File: src/rtl/add_sub_pkg.sv
// Shared definitions for the serial adder/subtractor.
//   state_t   : controller states (IDLE, RUN, DONE)
//   MODE_ADD  : mode encoding for A + B
//   MODE_SUB  : mode encoding for A - B (A + ~B + 1)
//   cnt_width : digit counter width, never narrower than one bit
package add_sub_pkg;

    typedef enum logic [1:0] {
        IDLE = 2'd0,
        RUN  = 2'd1,
        DONE = 2'd2
    } state_t;

    localparam logic MODE_ADD = 1'b0;
    localparam logic MODE_SUB = 1'b1;

    function automatic int cnt_width(input int n);
        return (n > 1) ? $clog2(n) : 1;
    endfunction

endpackage

File: src/rtl/serial_add_sub_if.sv
// Start/done handshake and operand/result bus of the serial adder/subtractor.
//   start, mode, a, b                        : request side (master drives)
//   ready, done, result, carry_out,
//   overflow, zero                           : response side (slave drives)
interface serial_add_sub_if #(
    parameter int WIDTH = 8
) ();
    logic             start;
    logic             mode;
    logic [WIDTH-1:0] a;
    logic [WIDTH-1:0] b;
    logic             ready;
    logic             done;
    logic [WIDTH-1:0] result;
    logic             carry_out;
    logic             overflow;
    logic             zero;

    modport master (
        output start, mode, a, b,
        input  ready, done, result, carry_out, overflow, zero
    );

    modport slave (
        input  start, mode, a, b,
        output ready, done, result, carry_out, overflow, zero
    );
endinterface

File: src/rtl/serial_add_sub_digit_full_adder.sv
// digit_full_adder: DIGIT one-bit full adders chained ripple-style.
//   a, b   : operand digits
//   cin    : carry into bit 0
//   sum    : sum digit
//   cout   : carry out of the top bit
//   c_top  : carry into the top bit (used for signed overflow detection)
module digit_full_adder #(
    parameter int DIGIT = 1
) (
    input  logic [DIGIT-1:0] a,
    input  logic [DIGIT-1:0] b,
    input  logic             cin,
    output logic [DIGIT-1:0] sum,
    output logic             cout,
    output logic             c_top
);
    logic [DIGIT:0] c;

    assign c[0] = cin;

    generate
        for (genvar gi = 0; gi < DIGIT; gi++) begin : g_fa
            assign sum[gi]  = a[gi] ^ b[gi] ^ c[gi];
            assign c[gi+1]  = (a[gi] & b[gi]) | (c[gi] & (a[gi] ^ b[gi]));
        end
    endgenerate

    assign cout  = c[DIGIT];
    assign c_top = c[DIGIT-1];
endmodule

File: src/rtl/serial_add_sub.sv
// serial_add_sub: multi-cycle two's-complement adder/subtractor that consumes
// DIGIT operand bits per clock through a chained full-adder digit slice.
//   clk    : rising-edge clock
//   rst_n  : synchronous, active-low reset
//   bus    : slave side of serial_add_sub_if (start/mode/a/b in,
//            ready/done/result/carry_out/overflow/zero out)
// Optional build macro SERIAL_ADD_SUB_SAT_EN: clamp overflowing results to the
// signed limit (zero is computed on the clamped value).
module serial_add_sub
    import add_sub_pkg::*;
#(
    parameter int WIDTH = 8,
    parameter int DIGIT = 1
) (
    input  logic              clk,
    input  logic              rst_n,
    serial_add_sub_if.slave   bus
);
    localparam int N     = WIDTH / DIGIT;
    localparam int CNT_W = cnt_width(N);

    state_t             state_reg, state_next;
    logic [CNT_W-1:0]   cnt_reg;
    logic [WIDTH-1:0]   a_sh_reg;
    logic [WIDTH-1:0]   b_sh_reg;
    logic [WIDTH-1:0]   acc_reg;
    logic               carry_reg;
    logic [WIDTH-1:0]   result_reg;
    logic               carry_out_reg;
    logic               overflow_reg;
    logic               zero_reg;

    logic [DIGIT-1:0]       sum_digit;
    logic                   slice_cout;
    logic                   slice_ctop;
    logic [WIDTH+DIGIT-1:0] acc_cat;
    logic [WIDTH-1:0]       acc_next;
    logic [WIDTH-1:0]       final_value;
    logic                   ovf_now;
    logic                   last_digit;

    digit_full_adder #(.DIGIT(DIGIT)) u_slice (
        .a     (a_sh_reg[DIGIT-1:0]),
        .b     (b_sh_reg[DIGIT-1:0]),
        .cin   (carry_reg),
        .sum   (sum_digit),
        .cout  (slice_cout),
        .c_top (slice_ctop)
    );

    // Sum digits enter at the MSB side; after N shifts the first digit has
    // reached bit 0. The concatenation keeps this legal when DIGIT == WIDTH.
    always_comb begin
        acc_cat    = {sum_digit, acc_reg};
        acc_next   = acc_cat[WIDTH+DIGIT-1:DIGIT];
        ovf_now    = slice_ctop ^ slice_cout;
        last_digit = (cnt_reg == CNT_W'(N - 1));
`ifdef SERIAL_ADD_SUB_SAT_EN
        // On overflow the wrapped sign is the opposite of the true sign:
        // wrapped negative means positive overflow -> 0111..1, and vice versa.
        final_value = ovf_now ? {~acc_next[WIDTH-1], {(WIDTH-1){acc_next[WIDTH-1]}}}
                              : acc_next;
`else
        final_value = acc_next;
`endif
    end

    always_ff @(posedge clk) begin
        if (!rst_n) state_reg <= IDLE;
        else        state_reg <= state_next;
    end

    always_comb begin
        state_next = state_reg;
        case (state_reg)
            IDLE:    if (bus.start) state_next = RUN;
            RUN:     if (last_digit) state_next = DONE;
            DONE:    state_next = IDLE;
            default: state_next = IDLE;
        endcase
    end

    always_ff @(posedge clk) begin
        if (!rst_n) begin
            cnt_reg       <= '0;
            a_sh_reg      <= '0;
            b_sh_reg      <= '0;
            acc_reg       <= '0;
            carry_reg     <= 1'b0;
            result_reg    <= '0;
            carry_out_reg <= 1'b0;
            overflow_reg  <= 1'b0;
            zero_reg      <= 1'b0;
        end else begin
            case (state_reg)
                IDLE: begin
                    if (bus.start) begin
                        a_sh_reg  <= bus.a;
                        b_sh_reg  <= (bus.mode == MODE_SUB) ? ~bus.b : bus.b;
                        // Carry-in of 1 supplies the +1 of two's-complement negation.
                        carry_reg <= bus.mode;
                        cnt_reg   <= '0;
                        acc_reg   <= '0;
                    end
                end
                RUN: begin
                    a_sh_reg  <= a_sh_reg >> DIGIT;
                    b_sh_reg  <= b_sh_reg >> DIGIT;
                    carry_reg <= slice_cout;
                    acc_reg   <= acc_next;
                    cnt_reg   <= cnt_reg + CNT_W'(1);
                    if (last_digit) begin
                        result_reg    <= final_value;
                        carry_out_reg <= slice_cout;
                        overflow_reg  <= ovf_now;
                        zero_reg      <= (final_value == '0);
                    end
                end
                default: ;
            endcase
        end
    end

    assign bus.ready     = (state_reg == IDLE);
    assign bus.done      = (state_reg == DONE);
    assign bus.result    = result_reg;
    assign bus.carry_out = carry_out_reg;
    assign bus.overflow  = overflow_reg;
    assign bus.zero      = zero_reg;
endmodule

File: src/flat_wrapper.sv
// flat-port wrapper written by rule: the top's interface ports become plain ports
module serial_add_sub_flat import add_sub_pkg::*;
#(
    parameter int WIDTH = 8,
    parameter int DIGIT = 1
)
  (clk, rst_n, bus_start, bus_mode, bus_a, bus_b, bus_ready, bus_done, bus_result, bus_carry_out, bus_overflow, bus_zero);
  serial_add_sub_if #(.WIDTH(WIDTH)) bus_i ();
  input  logic clk;
  input  logic rst_n;
  input wire logic [$bits(bus_i.start)-1:0] bus_start;
  input wire logic [$bits(bus_i.mode)-1:0] bus_mode;
  input wire logic [$bits(bus_i.a)-1:0] bus_a;
  input wire logic [$bits(bus_i.b)-1:0] bus_b;
  output wire logic [$bits(bus_i.ready)-1:0] bus_ready;
  output wire logic [$bits(bus_i.done)-1:0] bus_done;
  output wire logic [$bits(bus_i.result)-1:0] bus_result;
  output wire logic [$bits(bus_i.carry_out)-1:0] bus_carry_out;
  output wire logic [$bits(bus_i.overflow)-1:0] bus_overflow;
  output wire logic [$bits(bus_i.zero)-1:0] bus_zero;
  assign bus_i.start = bus_start;
  assign bus_i.mode = bus_mode;
  assign bus_i.a = bus_a;
  assign bus_i.b = bus_b;
  assign bus_ready = bus_i.ready;
  assign bus_done = bus_i.done;
  assign bus_result = bus_i.result;
  assign bus_carry_out = bus_i.carry_out;
  assign bus_overflow = bus_i.overflow;
  assign bus_zero = bus_i.zero;
  serial_add_sub #(.WIDTH(WIDTH), .DIGIT(DIGIT)) u_core (.clk(clk), .rst_n(rst_n), .bus(bus_i));
endmodule
File: config.mk
export PLATFORM = asap7
export DESIGN_NAME = serial_add_sub_flat
export DESIGN_NICKNAME = d
export VERILOG_FILES = /design/src/rtl/add_sub_pkg.sv /design/src/rtl/serial_add_sub_if.sv /design/src/rtl/serial_add_sub_digit_full_adder.sv /design/src/rtl/serial_add_sub.sv /design/src/flat_wrapper.sv
export SDC_FILE = /design/constraint.sdc
export NUM_CORES = 1
export LEC_CHECK = 0
export BUFFER_PORTS_ARGS = -buffer_cell BUFx2_ASAP7_75t_R
export CORE_MARGIN = 1
export CORE_UTILIZATION = 50
export CORNER = BC
export DETAILED_ROUTE_END_ITERATION = 8
export PLACE_DENSITY = 0.79
export REMOVE_ABC_BUFFERS = 1
export SLEW_MARGIN = 20
export SYNTH_ARGS = -nofsm -noshare
export SYNTH_HDL_FRONTEND = slang
export SYNTH_SLANG_ARGS = --single-unit
File: constraint.sdc
# times in ps, capacitances in fF
create_clock -name clk -period 435 [get_ports clk]
set_clock_uncertainty 5 [all_clocks]
set_input_delay 43.5 -clock clk [delete_from_list [all_inputs] [get_ports clk]]
set_output_delay 43.5 -clock clk [all_outputs]
set_load 5 [all_outputs]
==> results of run 1 <==
cell type report:
type	count	share of cell area [%]
inverters	19	2.70
well taps	52	4.93
repair buffers	32	7.58
multi-input cells	117	44.5
clock buffers	7	2.18
flip-flops and latches	40	37.9
clock inverters	1	0.237
synthesized netlist by cell type (all sizes together):
| cell | number | area share (%) |
|---|---|---|
| AND2 | 13 | 4.2 |
| AND3 | 8 | 2.6 |
| AND4 | 1 | 0.38 |
| AND5 | 1 | 0.43 |
| AO21 | 3 | 0.97 |
| AO221 | 7 | 3.8 |
| AO32 | 2 | 0.86 |
| AOI21 | 8 | 3.4 |
| AOI221 | 7 | 5.3 |
| BUF | 11 | 3.3 |
| DFFHQN | 40 | 43 |
| FA | 1 | 0.75 |
| INV | 19 | 3.1 |
| NAND2 | 15 | 4.8 |
| NOR2 | 3 | 1.2 |
| OA21 | 12 | 4.5 |
| OA211 | 10 | 4.3 |
| OAI21 | 1 | 0.43 |
| OAI22 | 5 | 2.7 |
| OR2 | 2 | 0.75 |
| OR3 | 7 | 3.0 |
| OR4 | 2 | 0.81 |
| XNOR2 | 9 | 5.3 |
how the worst max path moves through the flow:
stage                        startpoint               end  slack, ps
detailed placement  u_core.state_reg[0]  u_core.carry_reg        221
finish              u_core.state_reg[1]          bus_done        200
floorplan           u_core.state_reg[0]  u_core.carry_reg        235
CTS                 u_core.state_reg[1]          bus_done        200
global route        u_core.state_reg[1]          bus_done        192
global placement    u_core.state_reg[0]  u_core.carry_reg        223
routing by layer:
| metal | vias up | GRT usage (%) |
|---|---|---|
| M1 | 710 | - |
| M2 | 888 | 14.0 |
| M3 | 76 | 10.6 |
| M4 | 13 | 2.95 |
| M5 | 0 | 1.91 |
| M6 | 0 | 0 |
| M7 | - | 0 |
report_power, final:
group / total (mW) / switching, mW / leakage (nW) / internal [mW]
logic: 0.0411 / 0.0203 / 11.7 / 0.0208
registers: 0.151 / 0.00531 / 6.51 / 0.146
clock network: 0.0819 / 0.0466 / 0.538 / 0.0353
total: 0.274 / 0.0722 / 18.8 / 0.202
logic make-up after synthesis:
logic type / after synthesis / synth area share, %
AOI/OAI and AO/OA: 55 / 26.3
adders and majority gates: 1 / 0.754
xor gates and xnor gates: 9 / 5.33
DFF: 40 / 43.1
and+or+nand+nor: 52 / 18.2
buffers and inverters: 30 / 6.36
tightest hold or removal path, delay by kind of cell:
kind            cells  cell delay [ps]
buf+inv             1               11
compound gates      1               11
simple gates        1                8
==> results.yml, run 1 <==
yosys:
  syn_area_per_cell_um2: 0.145
  netlist_area_um2: 27.1
  synth_seq_area_share_pct: 43.1
  synth_seq_cells: 40
  syn_inst: 187
  synth_warnings: 1
  synth_cell_types: 30
cells_and_area:
  antenna_cells: 0
  fin_area_um2: 30.8
  regArea_um2: 11.7
  multi_input_area_um2: 13.7
  final_cell_mix: "DFFHQNx1 (40), BUFx2 (38), INVx1 (19), NAND2x1 (15), AND2x2 (13)"
  final_cells: 268
  area_growth_syn_to_layout_pct: 13.7
  nets: 236
  utilization_pct: 60.1
  nFillCells: 266
  layout-drive-gt1-share_pct: 43.1
  layout_commonest_cell: "DFFHQNx1"
setup_path:
  startpoint_type: "flop"
  max_stage_delay_ps: 69
  rr_worst_depth: 4
  path_depth: 3
  cp_num_buf_inv: 2
  regToRegSetupSlack_ps: 217
  cpMaxStageDelayCell: "DFFHQNx1"
  crit_chain: "INVx1 > AND2x2 > BUFx2"
  path_class: "flop to primary output"
  r2r-end: "u_core.carry_reg"
  cp_data_arrival_time_ps: 187
  cp-end-kind: "primary output"
  r2r-start: "u_core.state_reg[0]"
  cp.required_ps: 387
  cp_max_fo: 12
  cp_top_family: "flip-flops"
route:
  wl_m4_um: 40
  drc_errors: 0
  routedWlPerCell_um: 1.50
  routed_wirelength_um: 401
  vias: 1687
  ant_nets: 0
  wl_m2_um: 174
  m3WireLength_um: 176
  viasPerCell: 6.29
  top_layer: "M5"
  dr.first_iter.drc_count: 60
  first_pass_iters: 4
die:
  rows: 26
  die-area_um2: 87.5
  dieHeight_um: 9.36
  core_region_area_um2: 51.2
  start_util_pct: 52.9
  die_w_um: 9.36
  num_io_pins: 33
flow_run:
  cap_viol_max_count: 0
cts:
  clock_sinks: 40
  cts_resized: 0
  ctsHoldBuffers: 0
  cts_inserted_buffers: 5
  clk_pin_slew_ps: 28
  cts_buffer_depth: 2
  cts_tree: "built"
  root_buffer: "BUFx2"
  insertion_delay_ps: 39
  postCtsSetupBuffers: 0
  h-tree-depth: 2
hold_path:
  hold_path.class: "input port to flop"
  holdPathStages: 3
  min_from: "bus_a[1]"
  worst_hold_path.endpoint: "u_core.a_sh_reg[1]"
pwr:
  vdd_ir_drop_max_mv: 1.84
  power_density_nw_per_um2: 8900
  p_leak_nw: 18.8
  power.total_uw: 274
global_routing:
  grt_usage_pct: 5.99
  gr-total-overflow: 0
  grt_max_degree: 27
  grt_pass1_wl_um: 690
  grt_pass1_vias: 1577
timing:
  fin_ws_ps: 200
  period_share_pct: 54.0
  hold_violations: 0
  setup-tns-final_ps: 0
  setup_viol: 0
  fmax_mhz: 4250
  max-slew-margin-rel_pct: 54.5
  period_needed_ps: 235
  slew_violations: 0
  holdWs_ps: 16.8
  worstMarginPinSlew_ps: 146
  rsz0062_at_grt: "false"
place:
  gp_congestion: 0.488
  place_area_um2: 30.0
  portBuffers: 32
  hpwl_um: 289
  pre_cts_ws_ps: 221
  post-place-cells: 260
status:
  status: "finished clean"
Power figures use the tool's default switching activity.
==> run 2, diff against run 1 <==
Settings changed: PLACE_DENSITY 0.79 to 0.82.
Clock period 435 ps to 215 ps, I/O delays scaled along.
==> results.yml, run 2 (synthesis results as in run 1) <==
status:
  status: "finished clean"
cts:
  cts_tree: "built"
  postCtsSetupBuffers: 0
  insertion_delay_ps: 39
  clk_pin_slew_ps: 27
  cts_inserted_buffers: 5
  clock_sinks: 40
  h-tree-depth: 2
  cts_buffer_depth: 2
  root_buffer: "BUFx2"
cells_and_area:
  antenna_cells: 0
  regArea_um2: 11.7
  layout_commonest_cell: "BUFx2"
  nets: 247
  final_cell_mix: "BUFx2 (44), DFFHQNx1 (40), INVx1 (19), NAND2x1 (15), AND2x2 (13)"
  area_growth_syn_to_layout_pct: 16.2
  nFillCells: 259
  fin_area_um2: 31.4
  layout-drive-gt1-share_pct: 45.6
  multi_input_area_um2: 13.7
flow_run:
  cap_viol_max_count: 0
setup_path:
  cp_data_arrival_time_ps: 209
  cp-end-kind: "flop"
  cp_max_fo: 13
  startpoint_type: "flop"
  cp.required_ps: 245
  path_class: "flop to flop"
route:
  routed_wirelength_um: 423
  vias: 1770
  dr.first_iter.drc_count: 49
  viasPerCell: 6.37
  drc_errors: 0
  routedWlPerCell_um: 1.52
  first_pass_iters: 3
  ant_nets: 0
timing:
  max-slew-margin-rel_pct: 69.2
  worstMarginPinSlew_ps: 98.5
  rsz0062_at_grt: "false"
  slew_violations: 0
  period_needed_ps: 179
  period_share_pct: 83.2
  setup_viol: 0
  fmax_mhz: 5590
  setup-tns-final_ps: 0
  hold_violations: 0
die:
  dieHeight_um: 9.36
  rows: 26
  core_region_area_um2: 51.2
  start_util_pct: 52.9
  die-area_um2: 87.5
  num_io_pins: 33
  die_w_um: 9.36
place:
  portBuffers: 32
  hpwl_um: 302
  gp_congestion: 0.494
  place_area_um2: 30.4
global_routing:
  grt_pass1_wl_um: 730
  grt_usage_pct: 6.39
  grt_max_degree: 26
  grt_pass1_vias: 1735
  gr-total-overflow: 0
pwr:
  power_density_nw_per_um2: 16700
  switching_share_pct: 28.0
  vdd_ir_drop_max_mv: 4.45
  p_switching_uw: 147
  pwr-share-comb_pct: 16.9
  p_int_uw: 377
  pwr-share-seq_pct: 58.3
  p_leak_nw: 19.3
  clkPwrFrac_pct: 24.8
hold_path:
  hold_path.class: "input port to flop"
==> run 2: changes by cell type in the layout (fill, tap and decap cells not counted), sizes merged <==
cell	before	now
INV	20	21
BUF	39	48
==> run 2: power groups by stage <==
stage / Clock (mW) / Sequential [mW] / Combinational, mW
6_report: 0.130 / 0.305 / 0.0885
5_1_grt: 0.138 / 0.306 / 0.0925
4_1_cts: 0.131 / 0.305 / 0.0887
3_5_place_dp: 0 / 0.316 / 0.0858
3_3_place_gp: 0 / 0.316 / 0.0852
2_1_floorplan: 0 / 0.315 / 0.0646
==> run 2: per-layer routing <==
metal,vias to the layer above,global-route usage [%],share of wire [%],wire [um]
M1,731,-,-,-
M2,945,13.6,40,170
M3,79,12.2,47,197
M4,15,3.19,9.5,40
M5,0,2.25,3.5,15
M6,0,0,0,0
M7,-,0,0,0
==> run 2: final timing paths <==
path                        from  slack, ps                  to  cells past startpoint
max          u_core.state_reg[0]         36  u_core.a_sh_reg[5]                      4
min                     bus_a[2]          7  u_core.a_sh_reg[2]                      4
max reg2reg  u_core.state_reg[0]         36  u_core.a_sh_reg[5]                      4
min reg2reg   u_core.b_sh_reg[5]         32  u_core.b_sh_reg[5]                      1
==> run 2: timing repair <==
action,in CTS,in global routing
endpoints found under the hold margin,7,0
endpoints found under the setup margin,0,0
gates resized for setup,0,0
hold buffers,7,0
==> run 2: worst max-delay path, cell delays in order, from the launching register on <==
cell	delay, ps
DFFHQNx1	52
INVx1	25
OAI21x1	36
BUFx3	33
AOI221x1	18
==> run 2: stage by stage <==
step | power [mW] | instances | utilization [%] | hold WS (ps) | worst slack [ps]
after floorplan | 0.380 | 176 | - | 16.0 | 15.1
after global placement | 0.401 | 264 | 59.5 | 30.5 | 35.6
after detailed placement | 0.402 | 264 | 59.5 | 30.8 | 34.2
after CTS | 0.525 | 278 | 61.5 | 5.45 | 37.1
after global routing | 0.537 | 278 | 61.5 | 5.87 | 28.6
final | 0.524 | 278 | 61.5 | 6.52 | 36.1
==> run 2: layout make-up <==
type                    instances  area share (%)
flip-flops and latches         40            37.1
inverters                      19            2.64
multi-input cells             117            43.5
clock buffers                   5            1.16
repair buffers                 43            10.3
well taps                      52            4.82
clock inverters                 2           0.464
==> run 3, diff against run 2 <==
Settings changed: PLACE_DENSITY 0.82 to 0.79.
Clock period 215 ps to 170 ps, I/O delays scaled along.
==> results.yml, run 3 (synthesis results as in run 1) <==
timing:
  setup_viol: 1
  slew_violations: 0
  period_needed_ps: 171
  rsz0062_at_grt: "true"
  worstMarginPinSlew_ps: 73.8
  fin_ws_ps: -0.505
  period_share_pct: 100
  max-slew-margin-rel_pct: 76.9
  setup-tns-final_ps: -0.505
  hold_violations: 0
  fmax_mhz: 5860
cells_and_area:
  area_growth_syn_to_layout_pct: 22.0
  layout-drive-gt1-share_pct: 49.8
  utilization_pct: 64.5
  nFillCells: 285
  final_cell_mix: "BUFx2 (47), DFFHQNx1 (40), INVx1 (17), NAND2x1 (15)"
  nets: 261
  layout_commonest_cell: "BUFx2"
  final_cells: 293
  antenna_cells: 0
hold_path:
  hold_path.class: "input port to flop"
  min_from: "bus_a[5]"
  holdPathStages: 4
  worst_hold_path.endpoint: "u_core.a_sh_reg[5]"
cts:
  cts_buffer_depth: 2
  insertion_delay_ps: 40
  cts_tree: "built"
  h-tree-depth: 2
  postCtsSetupBuffers: 0
  clock_sinks: 40
  root_buffer: "BUFx2"
  clk_pin_slew_ps: 28
  cts_inserted_buffers: 5
flow_run:
  cap_viol_max_count: 0
route:
  vias: 1806
  first_pass_iters: 4
  viasPerCell: 6.16
  ant_nets: 0
  dr.first_iter.drc_count: 45
  routedWlPerCell_um: 1.50
  drc_errors: 0
  routed_wirelength_um: 439
setup_path:
  r2r-end: "u_core.bus.result[7]"
  path_class: "flop to flop"
  startpoint_type: "flop"
  cp_data_arrival_time_ps: 205
  cp_max_fo: 3
  rr_worst_depth: 3
  cp.required_ps: 204
  r2r-start: "u_core.a_sh_reg[0]"
  cp-end-kind: "flop"
  regToRegSetupSlack_ps: -0.5
die:
  start_util_pct: 52.9
  die_w_um: 9.36
  die-area_um2: 87.5
  rows: 26
  core_region_area_um2: 51.2
  num_io_pins: 33
  dieHeight_um: 9.36
pwr:
  p_leak_nw: 21.1
  power.total_uw: 715
  vdd_ir_drop_max_mv: 5.04
  power_density_nw_per_um2: 21700
place:
  gp_congestion: 0.493
  post-place-cells: 276
  pre_cts_ws_ps: -7.69
  portBuffers: 32
  hpwl_um: 316
status:
  failed_checks: "setup timing"
  status: "finished with violations"
global_routing:
  grt_pass1_wl_um: 751
  grt_pass1_vias: 1718
  grt_max_degree: 26
  gr-total-overflow: 0
  grt_usage_pct: 6.61
[run 3: where the power goes]
part	leakage, nW	switching (mW)	total [mW]	internal [mW]
combinational	14.0	0.0573	0.123	0.0658
sequential	6.51	0.0121	0.385	0.372
clock	0.538	0.118	0.208	0.0902
[run 3: worst max path at each step]
stage	cells after the start	slack (ps)	end	startpoint
6_report	3	-0.5	u_core.bus.result[7]	u_core.a_sh_reg[0]
5_1_grt	3	-5	u_core.bus.result[7]	u_core.a_sh_reg[0]
4_1_cts	3	-1	u_core.bus.result[7]	u_core.a_sh_reg[0]
3_5_place_dp	3	-8	u_core.bus.result[7]	u_core.b_sh_reg[0]
3_3_place_gp	3	-3	u_core.bus.result[7]	u_core.b_sh_reg[0]
2_1_floorplan	4	-30	u_core.carry_reg	u_core.state_reg[0]
[run 3: layout make-up]
cell class	count	area, um2	area share (%)
Clock inverter	1	0.0729	0.221
Sequential cell	40	11.7	35.3
Multi-Input combinational cell	117	13.7	41.4
Inverter	19	0.860	2.60
Clock buffer	7	0.671	2.03
Timing Repair Buffer	57	4.56	13.8
Tap cell	52	1.52	4.59
[run 3: what timing repair did]
| action | in CTS | in global routing |
|---|---|---|
| pin swaps | 2 | 2 |
| gates resized for setup | 0 | 4 |
| endpoints found under the setup margin | 1 | 4 |
| hold buffers | 7 | 2 |
| endpoints found under the hold margin | 7 | 2 |
[run 3: metal layers]
| layer | part of all wire (%) | global-route usage, % | up-vias | wire length, um |
|---|---|---|---|---|
| M7 | 0 | 0 | - | 0 |
| M6 | 0 | 0 | 0 | 0 |
| M5 | 3.0 | 2.40 | 0 | 13 |
| M4 | 11 | 3.61 | 13 | 48 |
| M3 | 46 | 12.1 | 96 | 202 |
| M2 | 40 | 14.4 | 937 | 175 |
| M1 | - | - | 760 | - |
[run 3: per-stage QoR]
| stage | cell area [um2] | hold WS [ps] |
|---|---|---|
| floorplan | 26.2 | 11.5 |
| global placement | 31.5 | 30.3 |
| detailed placement | 31.5 | 30.7 |
| CTS | 32.8 | 0.200 |
| global route | 33.0 | 0.351 |
| finish | 33.0 | 1.19 |
[run 3: worst max-delay path, stage by stage, from the launching register on]
cell and delay, ps:
DFFHQNx1 47, FAx1 54, OR3x4 38, OA211x2 26
